==> src/rtl/zoom_coord_pipe.sv <==
// zoom_coord_pipe
// Maps each VGA scan coordinate to a source-image pixel coordinate and a
// framebuffer address. It supports five zoom modes and centres the scaled
// image on the display, cropping it when it is larger than the display.
// The datapath is a 3-stage valid/ready pipeline. A requested mode change is
// held as pending and takes effect on the first accepted frame-start beat (0,0).
//
// Ports
//   clk_in       in   system clock
//   reset        in   asynchronous active-low reset
//   in_valid     in   next_x/next_y carry a valid coordinate beat
//   in_ready     out  pipeline accepts a beat this cycle
//   next_x/y     in   display coordinate (COORD_W bits)
//   ch           in   requested zoom mode, sampled when mode_req=1
//   mode_req     in   one-cycle mode change request
//   mode_done    out  one-cycle pulse: the pending mode became active
//   mode_err     out  one-cycle pulse: mode_req carried an invalid ch
//   active_mode  out  mode applied to beats entering stage 1
//   out_valid    out  output beat valid
//   out_ready    in   downstream accepts the output beat
//   img_x/img_y  out  source pixel coordinate (0 outside the image)
//   in_img       out  display pixel lies inside the scaled image
//   address      out  img_y*SRC_W+img_x (0 outside the image)
module zoom_coord_pipe #(
  parameter int SRC_W   = 320,
  parameter int SRC_H   = 240,
  parameter int DST_W   = 640,
  parameter int DST_H   = 480,
  parameter int COORD_W = 10,
  parameter int ADDR_W  = 17
) (
  input  logic               clk_in,
  input  logic               reset,
  input  logic               in_valid,
  output logic               in_ready,
  input  logic [COORD_W-1:0] next_x,
  input  logic [COORD_W-1:0] next_y,
  input  logic [2:0]         ch,
  input  logic               mode_req,
  output logic               mode_done,
  output logic               mode_err,
  output logic [2:0]         active_mode,
  output logic               out_valid,
  input  logic               out_ready,
  output logic [COORD_W-1:0] img_x,
  output logic [COORD_W-1:0] img_y,
  output logic               in_img,
  output logic [ADDR_W-1:0]  address
);

  localparam int CW = COORD_W + 3;
  typedef logic signed [CW-1:0] sCoord_t;

  // Shift amount that implements the scale factor for each mode.
  function automatic logic [1:0] log2k(input logic [2:0] m);
    case (m)
      3'd1, 3'd3: return 2'd1;
      3'd2, 3'd4: return 2'd2;
      default:    return 2'd0;
    endcase
  endfunction

  function automatic logic zoomOut(input logic [2:0] m);
    return (m == 3'd3) || (m == 3'd4);
  endfunction

  // Compute the scaled image extent along one axis.
  function automatic sCoord_t scaled(input int base, input logic [2:0] m);
    int r;
    case (m)
      3'd1:    r = base * 2;
      3'd2:    r = base * 4;
      3'd3:    r = base / 2;
      3'd4:    r = base / 4;
      default: r = base;
    endcase
    return sCoord_t'(r);
  endfunction

  // Compute the centring offset. It is negative when the scaled image is
  // cropped, so the halving must be an arithmetic shift.
  function automatic sCoord_t offset(input int dst, input int src, input logic [2:0] m);
    sCoord_t s;
    s = scaled(src, m);
    return (sCoord_t'(dst) - s) >>> 1;
  endfunction

  logic [2:0]         r_activeMode;
  logic [2:0]         r_pendMode;
  logic               r_pendValid;
  logic               r_modeDone;
  logic               r_modeErr;
  sCoord_t            r_offX;
  sCoord_t            r_offY;

  logic               r_s1Valid;
  sCoord_t            r_s1U;
  sCoord_t            r_s1V;
  logic [2:0]         r_s1Mode;

  logic               r_s2Valid;
  logic               r_s2InImg;
  logic [COORD_W-1:0] r_s2SrcX;
  logic [COORD_W-1:0] r_s2SrcY;

  logic               r_s3Valid;
  logic               r_s3InImg;
  logic [COORD_W-1:0] r_s3X;
  logic [COORD_W-1:0] r_s3Y;
  logic [ADDR_W-1:0]  r_s3Addr;

  logic               w_advance;
  logic               w_accept;
  logic               w_origin;
  logic               w_apply;
  logic [2:0]         w_effMode;
  sCoord_t            w_offX;
  sCoord_t            w_offY;
  sCoord_t            w_u;
  sCoord_t            w_v;
  sCoord_t            w_sw;
  sCoord_t            w_sh;
  logic               w_inImg;
  logic [1:0]         w_shift;
  logic [COORD_W-1:0] w_srcX;
  logic [COORD_W-1:0] w_srcY;
  logic [ADDR_W-1:0]  w_addr;

  // All stages move together whenever the output slot is empty or is being
  // drained. A pending mode is applied to the frame-start beat in the same
  // cycle it is accepted, so that beat already uses the new offsets.
  assign w_advance = out_ready | ~r_s3Valid;
  assign w_accept  = in_valid & w_advance;
  assign w_origin  = (next_x == '0) && (next_y == '0);
  assign w_apply   = w_accept & w_origin & r_pendValid;
  assign w_effMode = w_apply ? r_pendMode : r_activeMode;
  assign w_offX    = w_apply ? offset(DST_W, SRC_W, r_pendMode) : r_offX;
  assign w_offY    = w_apply ? offset(DST_H, SRC_H, r_pendMode) : r_offY;
  assign w_u       = $signed({3'b000, next_x}) - w_offX;
  assign w_v       = $signed({3'b000, next_y}) - w_offY;

  // Stage 2 combinational part. The bounds test uses the mode that travelled
  // with the beat, so a mode switch never tears beats already in flight.
  assign w_sw    = scaled(SRC_W, r_s1Mode);
  assign w_sh    = scaled(SRC_H, r_s1Mode);
  assign w_inImg = !r_s1U[CW-1] && (r_s1U < w_sw) && !r_s1V[CW-1] && (r_s1V < w_sh);
  assign w_shift = log2k(r_s1Mode);
  assign w_srcX  = COORD_W'(zoomOut(r_s1Mode) ? (r_s1U << w_shift) : (r_s1U >>> w_shift));
  assign w_srcY  = COORD_W'(zoomOut(r_s1Mode) ? (r_s1V << w_shift) : (r_s1V >>> w_shift));

  assign w_addr = ADDR_W'(r_s2SrcY) * ADDR_W'(SRC_W) + ADDR_W'(r_s2SrcX);

  // Mode control. A valid request overwrites any pending mode, including one
  // that is applied in the same cycle: the new request then waits for the
  // next frame start. Invalid codes only raise the error pulse.
  always_ff @(posedge clk_in or negedge reset) begin
    if (!reset) begin
      r_activeMode <= 3'd0;
      r_pendMode   <= 3'd0;
      r_pendValid  <= 1'b0;
      r_modeDone   <= 1'b0;
      r_modeErr    <= 1'b0;
      r_offX       <= offset(DST_W, SRC_W, 3'd0);
      r_offY       <= offset(DST_H, SRC_H, 3'd0);
    end else begin
      r_modeDone <= w_apply;
      r_modeErr  <= mode_req && (ch > 3'd4);
      if (w_apply) begin
        r_activeMode <= r_pendMode;
        r_offX       <= w_offX;
        r_offY       <= w_offY;
      end
      if (mode_req && (ch <= 3'd4)) begin
        r_pendValid <= 1'b1;
        r_pendMode  <= ch;
      end else if (w_apply) begin
        r_pendValid <= 1'b0;
      end
    end
  end

  // The pipeline registers. Bubbles move through as valid=0, and out-of-image
  // beats are forced to zero when they enter the output stage.
  always_ff @(posedge clk_in or negedge reset) begin
    if (!reset) begin
      r_s1Valid <= 1'b0;
      r_s1U     <= '0;
      r_s1V     <= '0;
      r_s1Mode  <= 3'd0;
      r_s2Valid <= 1'b0;
      r_s2InImg <= 1'b0;
      r_s2SrcX  <= '0;
      r_s2SrcY  <= '0;
      r_s3Valid <= 1'b0;
      r_s3InImg <= 1'b0;
      r_s3X     <= '0;
      r_s3Y     <= '0;
      r_s3Addr  <= '0;
    end else if (w_advance) begin
      r_s1Valid <= in_valid;
      r_s1U     <= w_u;
      r_s1V     <= w_v;
      r_s1Mode  <= w_effMode;
      r_s2Valid <= r_s1Valid;
      r_s2InImg <= w_inImg;
      r_s2SrcX  <= w_srcX;
      r_s2SrcY  <= w_srcY;
      r_s3Valid <= r_s2Valid;
      r_s3InImg <= r_s2InImg;
      r_s3X     <= r_s2InImg ? r_s2SrcX : '0;
      r_s3Y     <= r_s2InImg ? r_s2SrcY : '0;
      r_s3Addr  <= r_s2InImg ? w_addr : '0;
    end
  end

  assign in_ready    = w_advance;
  assign mode_done   = r_modeDone;
  assign mode_err    = r_modeErr;
  assign active_mode = r_activeMode;
  assign out_valid   = r_s3Valid;
  assign img_x       = r_s3X;
  assign img_y       = r_s3Y;
  assign in_img      = r_s3InImg;
  assign address     = r_s3Addr;

endmodule

==> config.mk <==
export PLATFORM = ihp-sg13g2
export DESIGN_NAME = zoom_coord_pipe
export DESIGN_NICKNAME = d
export VERILOG_FILES = /design/src/rtl/zoom_coord_pipe.sv
export SDC_FILE = /design/constraint.sdc
export NUM_CORES = 1
export LEC_CHECK = 0
export CORE_MARGIN = 24
export CORE_UTILIZATION = 39
export DETAILED_ROUTE_END_ITERATION = 10
export DONT_BUFFER_PORTS = 1
export GPL_TIMING_DRIVEN = 1
export PLACE_DENSITY = 0.65
export SETUP_SLACK_MARGIN = 0.4
export SYNTH_ARGS = -nofsm -noshare
export SYNTH_HDL_FRONTEND = slang
export SYNTH_SLANG_ARGS = --single-unit
==> constraint.sdc <==
create_clock -name clk_in -period 6.2 [get_ports clk_in]
set_input_delay 0.31 -clock clk_in [delete_from_list [all_inputs] [get_ports clk_in]]
set_output_delay 0.31 -clock clk_in [all_outputs]
set_load 0.02 [all_outputs]
Yosys cells after proc, flatten, opt, wreduce, memory -nomap -nowiden. Cells that the tools add are included.

Flip-flop bits (word level): 126. Input port bits: 28. Logic and storage cells: 76.

$add $sub $neg: 5. Multiply operators: 1. $lt $le $gt $ge: 4. Equality and inequality tests: 8. Shift-type cells: 4. Multiplexer cells: 15. Bitwise logic cells: 5. Reduce and logical (&&, ||, !) cells: 14.

Operators with widths (number): one-hot mux 11 bit (4 select lines) (2); one-hot mux 10 bit (4 select lines) (2); 2-to-1 mux 10 bit (4); < comparator 13 bit (2); 2-to-1 mux 13 bit (2); left shift 13 x 2 -> 10 bit (2); >>> shifter 13 x 2 -> 10 bit (2); subtractor 11 x 13 -> 13 bit (2); logical NOT 10 bit (2); adder 17 x 10 -> 17 bit (1); 2-to-1 mux 17 bit (1); subtractor 10 x 13 -> 13 bit (first input constant) (1); subtractor 11 x 13 -> 13 bit (first input constant) (1); equality test 3 x 2 -> 1 bit (second input constant) (4); multiplier 10 x 3 -> 11 bit (second input constant) (1); equality test 3 x 1 -> 1 bit (second input constant) (2); equality test 3 bit (second input constant) (2); logical AND 1 bit (6); one-hot mux 2 bit (2 select lines) (1); OR reduction 2 bit (2); bitwise AND 1 bit (3); greater-than comparator 3 bit (second input constant) (1); less-or-equal comparator 3 bit (second input constant) (1); 2-to-1 mux 3 bit (1); 6 further kinds (8).

Depth between registers and ports, before layout. Gate-level depths: netlist of run 1.

Word-level depth: 7. Depth in mapped cells: 15. Mapped depth without buffers: 11.

Worst setup path before layout of run 1. OpenSTA, ideal clock, no wires.

Path kind: input-to-reg. Start point: input port next_y[9]. End point: register r_s1U[11]. Library setup time: 131 ps. Data arrival time: 2052 ps. Required time: 6069 ps. Setup slack: 4017 ps. Stages: 13. Path buffers: 3. Cell sequence: buf_8 or4_1 or4_1 nor3_2 mux2_2 buf_8 a221oi_1 a221oi_1 buf_2 o21ai_1 nand4_1 mux2_1 a21oi_2.

Longest elaborated chain between the ends: 6.

Ends and longest elaborated chain: start: declaration (RTL line 37) `input logic [COORD_W-1:0] next_y,`; logical NOT 10 bit (RTL line 134) `assign w_origin = (next_x == '0) && (next_y == '0);`; logical AND 1 bit (RTL line 134); bitwise AND 1 bit (2 in a row) (RTL line 135) `assign w_apply = w_accept & w_origin & r_pendValid;`; 2-to-1 mux 13 bit (RTL line 137) `assign w_offX = w_apply ? offset(DST_W, SRC_W, r_pendMode) : r_offX;`; subtractor 11 x 13 -> 13 bit (RTL line 139) `assign w_u = $signed({3'b000, next_x}) - w_offX;`; end signal: assignment (RTL line 201) `r_s1U <= w_u;`; end: declaration (RTL line 97) `sCoord_t r_s1U;`.

Every way passes these cells. A chain may end at the register's enable or synchronous reset.

Final worst setup path of run 1.
Start point: register r_s3Valid, in the netlist out_valid. End point: register r_s1V[11].

Longest elaborated chain between the ends: 7.

Ends and longest elaborated chain: start: declaration (RTL line 106) `logic r_s3Valid;`; start signal: assignment (RTL line 208) `r_s3Valid <= r_s2Valid;`; inverter 1 bit (*) (RTL line 132) `assign w_advance = out_ready | ~r_s3Valid;`; OR 1 bit (*) (RTL line 132); bitwise AND 1 bit (RTL line 133) `assign w_accept = in_valid & w_advance;`; bitwise AND 1 bit (2 in a row) (RTL line 135); 2-to-1 mux 13 bit (RTL line 138) `assign w_offY = w_apply ? offset(DST_H, SRC_H, r_pendMode) : r_offY;`; subtractor 11 x 13 -> 13 bit (RTL line 140) `assign w_v = $signed({3'b000, next_y}) - w_offY;`; end signal: assignment (RTL line 202) `r_s1V <= w_v;`; end: declaration (RTL line 98) `sCoord_t r_s1V;`.

Every way passes the cells marked *; elsewhere a longest branch is shown, timed or not.

==> flow_summary.yaml, run 1 <==
outcome:
  status: "complete, but fails checks"
  violations: "fanout limit"
clocking:
  number_of_cells_upsized_or_downsized_after_cts: 0
  cts_inserted_buffers: 49
  cts_htree_levels: 5
  tritoncts: "built"
  cts.hold.buffers_added: 0
  ctsLongestPathBuffers: 3
  clk_latency_ns: 0.37
  clk_pin_slew_ns: 0.02
  clock-sinks: 120
  post-cts-setup-buffer-count: 0
  root_buffer: "buf_8"
drt:
  routed-via-count: 7203
  metal4_length_um: 743
  avgRoutedWirePerCell_um: 27.29
  finalWirelength_mm: 29.44
  detailroute.wirelength.metal3_mm: 14.14
  first_iter_violations: 357
  antenna_left: 0
  via_per_inst: 6.676
  wl_metal2_mm: 14.56
  top_signal_layer_used: "Metal4"
  drcViolationCount: 0
  detailedRoute.firstPassIterationCount: 4
worst_setup_path:
  cp-end-kind: "flop"
  cpPeakStageDelay_ns: 0.46
  slowest_stage: "nor2b_1"
  worst_r2r_startpoint: "out_valid"
  critical-path-top-cell-by-count: "buf_1"
  crit_path_max_fanout: 8
  worst-path-buf-inv: 4
  critical_path_arrival_ns: 2.71
  reg2regPathDepth: 14
  crit_path_cell_trace: "nor2b_1 -> inv_16 -> and3_1 -> nand3_1 -> buf_1 -> buf_1 -> buf_1 -> a21oi_1 -> o21ai_1 -> o21ai_1 -> and2_1 -> nor4_2 -> a21o_1 -> nand3_1"
  worst_path_dominant_cell_family: "simple AND/OR/NAND/NOR gates"
  setup.worst_path.start_class: "flop"
  critical_path_required_ns: 6.44
  setup.reg_to_reg.worst_slack_ns: 3.73
  timing_worst_setup_path_type: "flop to flop"
  regToRegEndpoint: "r_s1V[11]"
pwr:
  p_sw_mw: 0.9264
  power.density_cell_area_mw_per_mm2: 205.4
  leakage_nw: 1385
  p_sw_frac: 0.2817
  power.sequential.fraction: 0.420
  internal_power_mw: 2.361
  p_total_mw: 3.288
  clkPwrFrac: 0.328
  ir_worst_vdd_uv: 3075
  power_frac_comb: 0.252
timing:
  worstMarginPinSlew_ns: 0.5125
  max_freq_mhz: 404.1
  rsz0062_at_grt: "no"
  report.final.setup_viol: 0
  max-slew-margin-rel: 0.7956
  post-route-min-period_ns: 2.475
  share_of_the_clock_period_used_by_the_worst_path_after_layout: 0.3992
  fanout_violations: 1
  finalSetupTns_ns: 0
  worst_clock_skew_ns: 0.007704
  timing.final.hold_violations: 0
  finalMaxSlewViolations: 0
synthesis:
  synth.most_common_cell: "o21ai_1"
  syn-instance-count: 1044
  synth_nets: 1072
  sequential_fraction_of_the_synthesis_area: 0.3960
  post_synth_main_area_contributors: "dfrbpq_1, o21ai_1, nand2_1, a21oi_1, xnor2_1"
  synth.cell_area_mm2: 0.01485
  post_synth_num_cell_types: 38
  post_synth_most_frequent_cells: "o21ai_1, dfrbpq_1, nand2_1"
  synth_top_area_frac: 0.3960
  synth-seq-cells: 120
  synth_ff_type: "dfrbpq_1"
  post_synth.cell_area_avg_um2: 14.22
  yosysWarningCount: 1
  biggest_area_consumer_among_synthesized_cells: "dfrbpq_1"
global_route:
  globalRoute.totalOverflow: 0
  grt_max_degree: 121
  grtUsageTotal: 0.06670
  antenna_violations_before_repair: 0
  first_global_vias: 7178
  wire_length_of_the_first_global_routing_pass_mm: 46.66
floorplanning:
  die_width_um: 243.1
  die-area_mm2: 0.05910
  fp-row-count: 50
  core_region_area_mm2: 0.03683
  nWellTaps: 0
  start_util: 0.4031
  die_h_um: 243.1
  top_level_ports: 73
layout:
  post_layout_nonfiller_instances: 1079
  drive_gt1_frac: 0.06395
  final_nets: 1101
  fin_util: 0.4347
  antennaDiodeCount: 0
  final_design_area_no_fill_mm2: 0.01601
  synthToLayoutAreaGrowth_pct: 7.846
place:
  io_buffers: 0
  place_area_mm2: 0.01446
  detailedPlacementHpwl_mm: 21.72
  gp_congestion: 0.4923
  number_of_cells_after_detailed_placement: 1022
hold_path:
  timing.hold.worst.start: "ch[0]"
  min_path_cells: 2
  hold-path-endpoint: "r_pendMode[1]"
  worst_hold_path_type: "input pin to flop"
job:
  max_cap_viol_count: 0
[metal layers]
layer   vias to the layer above   GRT usage
Metal5                        -           0
Metal3                      149      0.1145
Metal2                     3353      0.1563
Metal4                        0  0.00007368
Metal1                     3701           -
[worst register-to-register path: cells and delay by family, from the launching register on]
| family | cells | stage delay (ns) |
|---|---|---|
| AO/OA/AOI/OAI | 4 | 0.51 |
| buffers and inverters | 4 | 0.67 |
| flip-flops | 1 | 0.23 |
| AND/OR/NAND/NOR | 6 | 0.94 |
[sequential cells by signal, summed over array words and instances (netlist names), 10 cells and up]
name      cells
img_x        10
r_offX       13
r_offY       13
r_s1U        13
r_s1V        13
img_y        10
address      11
r_s2SrcX     10
r_s2SrcY     10
[power by group through the flow]
stage	sequential, mW	combinational, mW	clock, mW
4_1_cts	1.38	0.826	1.09
2_1_floorplan	1.31	0.733	0
3_5_place_dp	1.39	0.822	0
5_1_grt	1.40	0.927	1.13
3_3_place_gp	1.39	0.810	0
6_report	1.38	0.830	1.08
[layout make-up]
| cell class | instances | area (um2) |
|---|---|---|
| Clock buffer | 49 | 1504 |
| Clock inverter | 8 | 43.55 |
| Fill cell | 2260 | 20820 |
| Inverter | 72 | 420.9 |
| Multi-Input combinational cell | 744 | 7541 |
| Sequential cell | 120 | 5879 |
| Timing Repair Buffer | 86 | 624.2 |
[how the worst max path moves through the flow]
stage	startpoint	to	slack, ns	cells after the start
after CTS	out_valid	r_s1V[11]	3.69	14
after global routing	out_valid	r_s1V[12]	3.52	13
after detailed placement	out_ready	r_s1V[11]	3.73	14
after global placement	out_ready	r_s1V[11]	3.81	14
final	out_valid	r_s1V[11]	3.73	14
after floorplan	next_y[9]	r_s1U[11]	4.02	13
[kinds of logic (layout without fill, tap and decap cells)]
| group | Yosys count | in the layout | share of synthesized area |
|---|---|---|---|
| flip-flops | 120 | 120 | 0.3960 |
| AO/OA/AOI/OAI | 278 | 278 | 0.1861 |
| buffers and inverters | 180 | 215 | 0.09618 |
| multiplexers | 28 | 28 | 0.04009 |
| XOR/XNOR | 64 | 64 | 0.06257 |
| AND/OR/NAND/NOR | 374 | 374 | 0.2191 |
[stage by stage]
step / hold WS [ns] / setup slack [ns]
finish: 0.04924 / 3.725
global route: 0.02627 / 3.520
CTS: 0.02628 / 3.691
detailed placement: 0.2800 / 3.734
global placement: 0.2766 / 3.808
floorplan: 0.2611 / 4.017
[placed cells by master (no fill, tap or decap), types with 3 or more instances in the layout]
master,synthesis,layout
o21ai_1,121,121
dfrbpq_1,120,120
nand2_1,118,118
a21oi_1,94,94
buf_1,80,86
inv_1,71,79
nor2_1,78,78
xnor2_1,49,49
nand3_1,39,39
buf_8,6,33
and2_1,27,27
nor3_1,23,23
a221oi_1,21,21
mux2_1,20,20
a22oi_1,19,19
a21o_1,18,18
buf_16,1,16
nor2b_1,15,15
xor2_1,15,15
nand4_1,14,14
nand2b_1,14,14
nor4_1,10,10
or2_1,7,7
or4_1,6,6
nor4_2,5,5
a21oi_2,5,5
and3_1,4,4
nand3b_1,4,4
mux2_2,4,4
mux4_1,4,4
or3_1,4,4
nor3_2,3,3
No activity file was read; power rests on OpenSTA's default activity.
==> run 2, diff against run 1 <==
- ABC_AREA: not set -> 1
- PLACE_DENSITY: 0.65 -> 0.66
- clock period: 6.2 -> 2.55 ns (I/O delays scaled with it)
==> run 2 against run 1 <==
Against the previous run: non-clock buffer count grew 7; largest cell class is now sequential cells; design area down 7.8%; total power up 100%; final cell count is 3.5% lower; largest power group unchanged; sequential cell count stayed put; die area down 11%; clock power increased by 140%; the run ends with hold timing, fanout limit unresolved; synthesized area fell by 14%; clock-buffer cell count unchanged.
==> flow_summary.yaml, run 2 <==
worst_setup_path:
  cp-end-kind: "flop"
  crit_path_cell_trace: "nand2b_2 -> nand2_2 -> nor2_2 -> nand3_1 -> buf_1 -> nor2_2 -> inv_1 -> nor2_2 -> nand2b_2 -> o21ai_1 -> nor2_2 -> nor2_2 -> nand3_1 -> nand2_2 -> nand3_1 -> nand2_2 -> nand3_1 -> nand2_2 -> nand2_2 -> nand2_1 -> nand3_1 -> nand2_1"
  cp-startpoint: "out_valid"
  worst_path_dominant_cell_family: "simple AND/OR/NAND/NOR gates"
  setup.reg_to_reg.worst_slack_ns: 0.41
  regToRegEndpoint: "r_s1V[11]"
  crit_path_max_fanout: 4
  setup.worst_path.start_class: "flop"
  critical_path_required_ns: 2.80
  critical_path_cell_count: 22
  worst_r2r_startpoint: "out_valid"
  critical_path_arrival_ns: 2.39
  timing_worst_setup_path_type: "flop to flop"
  critPathCapture: "r_s1V[11]"
  cpPeakStageDelay_ns: 0.21
  reg2regPathDepth: 22
  slowest_stage: "dfrbpq_2"
  worst-path-buf-inv: 2
synthesis:
  post_synth_num_cell_types: 29
  yosysWarningCount: 1
  biggest_area_consumer_among_synthesized_cells: "dfrbpq_1"
  synth.most_common_cell: "nand2_1"
  post_synth_main_area_contributors: "dfrbpq_1, nand2_1, o21ai_1, nor2_1, inv_1"
  syn-instance-count: 941
  post_synth_most_frequent_cells: "nand2_1, dfrbpq_1, nor2_1"
  synth-seq-cells: 120
  synth_ff_type: "dfrbpq_1"
  sequential_fraction_of_the_synthesis_area: 0.4608
  synth.cell_area_mm2: 0.01276
  synth_top_area_frac: 0.4608
  synth_nets: 969
  post_synth.cell_area_avg_um2: 13.56
drt:
  finalWirelength_mm: 26.32
  drcViolationCount: 0
  routed-via-count: 6206
  avgRoutedWirePerCell_um: 25.28
  antenna_left: 0
  detailedRoute.firstPassIterationCount: 4
  first_iter_violations: 368
  via_per_inst: 5.962
timing:
  final_critical_path_setup_slack_ns: 0.4142
  rsz0062_at_grt: "yes"
  share_of_the_clock_period_used_by_the_worst_path_after_layout: 0.8376
  timing.final.hold_violations: 58
  worst_hold_margin_ns: -0.09279
  fanout_violations: 1
  finalSetupTns_ns: 0
  post-route-min-period_ns: 2.136
  max-slew-margin-rel: 0.8453
  worstMarginPinSlew_ns: 0.3879
  worst_clock_skew_ns: 0.005370
  finalMaxSlewViolations: 0
  report.final.setup_viol: 0
  max_freq_mhz: 468.2
outcome:
  status: "complete, but fails checks"
  violations: "hold timing, fanout limit"
clocking:
  root_buffer: "buf_8"
  clk_latency_ns: 0.37
  clock-sinks: 120
  cts_htree_levels: 5
  clk_pin_slew_ns: 0.02
  ctsLongestPathBuffers: 3
  tritoncts: "built"
  cts_inserted_buffers: 49
layout:
  final_nets: 1063
  synthToLayoutAreaGrowth_pct: 15.72
  final_common_cell: "nand2_1"
  mostFrequentLayoutCells: "nand2_1, inv_1, nor2_1"
  drive_gt1_frac: 0.09318
  antennaDiodeCount: 0
place:
  gp_congestion: 0.4904
  setup_slack_at_placement_ns: 0.3975
  detailedPlacementHpwl_mm: 18.87
  io_buffers: 0
floorplanning:
  start_util: 0.3979
  die-area_mm2: 0.05238
  top_level_ports: 73
  fp-row-count: 47
  core_region_area_mm2: 0.03206
  die_h_um: 228.9
  nWellTaps: 0
  die_width_um: 228.9
global_route:
  antenna_violations_before_repair: 0
  globalRoute.totalOverflow: 0
  grt_max_degree: 66
  wire_length_of_the_first_global_routing_pass_mm: 39.56
  first_global_vias: 6165
  grtUsageTotal: 0.06540
hold_path:
  worst_hold_path_type: "input pin to asynchronous set/reset pin"
pwr:
  power.density_cell_area_mw_per_mm2: 447.0
  ir_worst_vdd_uv: 17150
  leakage_nw: 1164
job:
  max_cap_viol_count: 0
-- run 2: changes by cell type in the layout (fill, tap and decap cells not counted), sizes merged, moves of 22 or more --
cell and change:
and2 -25, nor2 +53, nand2 +59, xnor2 -22, a21oi -39, inv +45, mux2 -23
-- run 2: worst min path at each step --
stage                     startpoint             end  slack, ns  cells after the start
final                          reset     r_s1Mode[0]      -0.09                      0
after global routing           reset       r_offY[0]       0.03                      0
after CTS                      reset     r_s2SrcX[5]     0.0009                      0
after detailed placement    mode_req        mode_err       0.23                      1
after global placement      mode_req        mode_err       0.22                      1
after floorplan                reset  active_mode[0]       0.22                      0
-- run 2: cell families after synthesis --
group	share of synthesized area
and+or+nand+nor	0.2629
AOI/OAI and AO/OA	0.1462
buffers and inverters	0.08207
DFF	0.4608
xor gates and xnor gates	0.04665
muxes	0.001422
-- run 2: power breakdown --
group	switching, mW	internal, mW
combinational	0.606	0.424
sequential	0.149	2.82
clock	0.734	1.86
-- run 2: metal layers --
metal | wire [um] | up-vias | global-route usage
Metal5 | 14 | - | 0
Metal2 | 13210 | 2782 | 0.1510
Metal4 | 791 | 2 | 0.001010
Metal3 | 12300 | 132 | 0.1134
Metal1 | - | 3290 | -
-- run 2: cell type report --
class | count | area [um2]
clock buffers | 49 | 1504
clock inverters | 8 | 43.55
fillers | 1948 | 17300
inverters | 117 | 640.5
multi-input cells | 654 | 5870
flip-flops and latches | 120 | 5882
repair buffers | 93 | 821.9
-- run 2: through the flow --
| stage | util | std cells | area, um2 | power [mW] | hold WS (ns) |
|---|---|---|---|---|---|
| after floorplan | - | 941 | 12760 | 3.763 | 0.2188 |
| final | 0.4604 | 1041 | 14760 | 6.599 | -0.09279 |
| after global routing | 0.4604 | 1041 | 14760 | 6.881 | 0.02899 |
| after CTS | 0.4502 | 1008 | 14440 | 6.610 | 0.0009206 |
| after global placement | 0.3963 | 940 | 12710 | 3.957 | 0.2218 |
| after detailed placement | 0.3963 | 940 | 12710 | 3.975 | 0.2271 |
-- run 2: repair_timing --
item,4_1_cts,5_1_grt
setup endpoints to repair,2,10
pin swaps,0,11
hold buffers,11,2
endpoints found under the hold margin,52,3
setup buffers,0,21
gates resized for setup,1,17
==> run 3, diff against run 2 <==
- PLACE_DENSITY: 0.66 -> 0.68
- clock period: 2.55 -> 1.7 ns (I/O delays scaled with it)
==> run 3 against run 2 <==
Against the previous run: wire length up 12%; sequential power grew 49%; the run ends with fanout limit, setup timing unresolved; register-to-register slack got worse by 0.82 ns; critical endpoint is now r_offY[5]; setup slack worse by 0.82 ns; highest routed layer unchanged; critical path depth rose by 4.
==> flow_summary.yaml, run 3 (synthesis gave the netlist of run 2 again) <==
outcome:
  status: "complete, but fails checks"
  violations: "fanout limit, setup timing"
global_route:
  wire_length_of_the_first_global_routing_pass_mm: 44.24
  grtUsageTotal: 0.07268
  first_global_vias: 7022
  antenna_violations_before_repair: 0
  grt_max_degree: 121
  globalRoute.totalOverflow: 0
worst_setup_path:
  worst-path-buf-inv: 18
  slowest_stage: "dfrbpq_2"
  critical_path_arrival_ns: 2.36
  timing_worst_setup_path_type: "flop to flop"
  reg2regPathDepth: 26
  setup.worst_path.start_class: "flop"
  cp-end-kind: "flop"
  worst_path_dominant_cell_family: "buffers and inverters"
  crit_path_max_fanout: 5
  cpPeakStageDelay_ns: 0.19
  regToRegEndpoint: "r_offY[5]"
  setup.reg_to_reg.worst_slack_ns: -0.41
  critical_path_required_ns: 1.96
  worst_r2r_startpoint: "r_pendValid"
  critical-path-top-cell-by-count: "buf_1"
clocking:
  clock-sinks: 120
  cts_inserted_buffers: 49
  clk_latency_ns: 0.37
  clk_pin_slew_ns: 0.02
  root_buffer: "buf_8"
  ctsLongestPathBuffers: 3
  tritoncts: "built"
  cts_htree_levels: 5
floorplanning:
  die-area_mm2: 0.05238
  fp-row-count: 47
  die_h_um: 228.9
  nWellTaps: 0
  die_width_um: 228.9
  start_util: 0.3979
  core_region_area_mm2: 0.03206
  top_level_ports: 73
drt:
  first_iter_violations: 329
  detailedRoute.firstPassIterationCount: 5
  wl_metal2_mm: 15.13
  avgRoutedWirePerCell_um: 23.46
  metal4_length_mm: 1.681
  routed-via-count: 7191
  finalWirelength_mm: 29.49
  detailroute.wirelength.metal3_mm: 12.65
  drcViolationCount: 0
  via_per_inst: 5.721
  antenna_left: 0
timing:
  timing.final.hold_violations: 0
  final_critical_path_setup_slack_ns: -0.4089
  post-route-min-period_ns: 2.109
  worst_hold_margin_ns: 0.03798
  max_freq_mhz: 474.2
  worst_clock_skew_ns: 0.006761
  finalSetupTns_ns: -4.176
  max-slew-margin-rel: 0.7721
  report.final.setup_viol: 22
  rsz0062_at_grt: "yes"
  finalMaxSlewViolations: 0
  fanout_violations: 4
  worstMarginPinSlew_ns: 0.5714
  share_of_the_clock_period_used_by_the_worst_path_after_layout: 1.241
hold_path:
  min_path_cells: 5
  hold-path-endpoint: "r_pendMode[1]"
  worst_hold_path_type: "input pin to flop"
  timing.hold.worst.start: "ch[2]"
layout:
  final_nets: 1278
  drive_gt1_frac: 0.1830
  antennaDiodeCount: 0
  final_common_cell: "buf_1"
  mostFrequentLayoutCells: "buf_1, nand2_1, inv_1"
  synthToLayoutAreaGrowth_pct: 32.50
job:
  max_cap_viol_count: 0
place:
  io_buffers: 0
  gp_congestion: 0.4954
  detailedPlacementHpwl_mm: 20.17
pwr:
  leakage_nw: 1060
  ir_worst_vdd_uv: 13350
  power.density_cell_area_mw_per_mm2: 633.4
## run 3: how the worst max path moves through the flow
stage	slack, ns	start	end	depth (start not counted)
floorplan	-0.09	out_valid	r_s1U[12]	22
global placement	-0.28	out_valid	r_s1U[12]	20
detailed placement	-0.31	out_valid	r_s1U[12]	20
CTS	-0.25	out_valid	r_s1U[12]	20
global route	-0.51	r_pendValid	r_s1V[10]	22
finish	-0.41	r_pendValid	r_offY[5]	26
## run 3: power by group
group          switching, mW  internal [mW]
Clock                   1.11           2.80
Sequential             0.189           4.24
Combinational           1.29           1.07
Total                   2.59           8.12
## run 3: layer usage
layer	vias up	global-route usage	share of wire
Metal1	3718	-	-
Metal2	3236	0.1767	0.51
Metal3	233	0.1173	0.43
Metal4	4	0.003283	0.057
Metal5	-	0	0.0011
## run 3: timing repair
item,CTS,global route
endpoints found under the setup margin,71,87
cloned,0,0
hold buffers,8,3
setup buffers,89,29
hold endpoints to repair,80,66
resized for setup,86,71
pin swaps,48,46
## run 3: per-stage QoR
stage | total power, mW | area [um2] | worst slack [ns] | utilization | instances
2_1_floorplan | 5.675 | 12790 | -0.09361 | - | 941
3_3_place_gp | 6.068 | 13690 | -0.2795 | 0.4271 | 1070
3_5_place_dp | 6.105 | 13690 | -0.3107 | 0.4271 | 1070
4_1_cts | 10.47 | 16340 | -0.2509 | 0.5097 | 1225
5_1_grt | 11.17 | 16900 | -0.5148 | 0.5272 | 1257
6_report | 10.71 | 16900 | -0.4089 | 0.5272 | 1257
## run 3: final cells by class
type | count | area (um2)
sequential | 120 | 5899
multi-input combinational | 654 | 6082
timing repair buffer | 308 | 2698
clock inverter | 8 | 43.55
fill | 1820 | 15160
inverter | 117 | 669.5
clock buffer | 50 | 1511
## run 3: worst min-delay path, stage by stage
cell and delay [ns]:
inv_1 0.02, a21oi_1 0.06, nor2b_1 0.11, nand2_1 0.06, o21ai_1 0.04
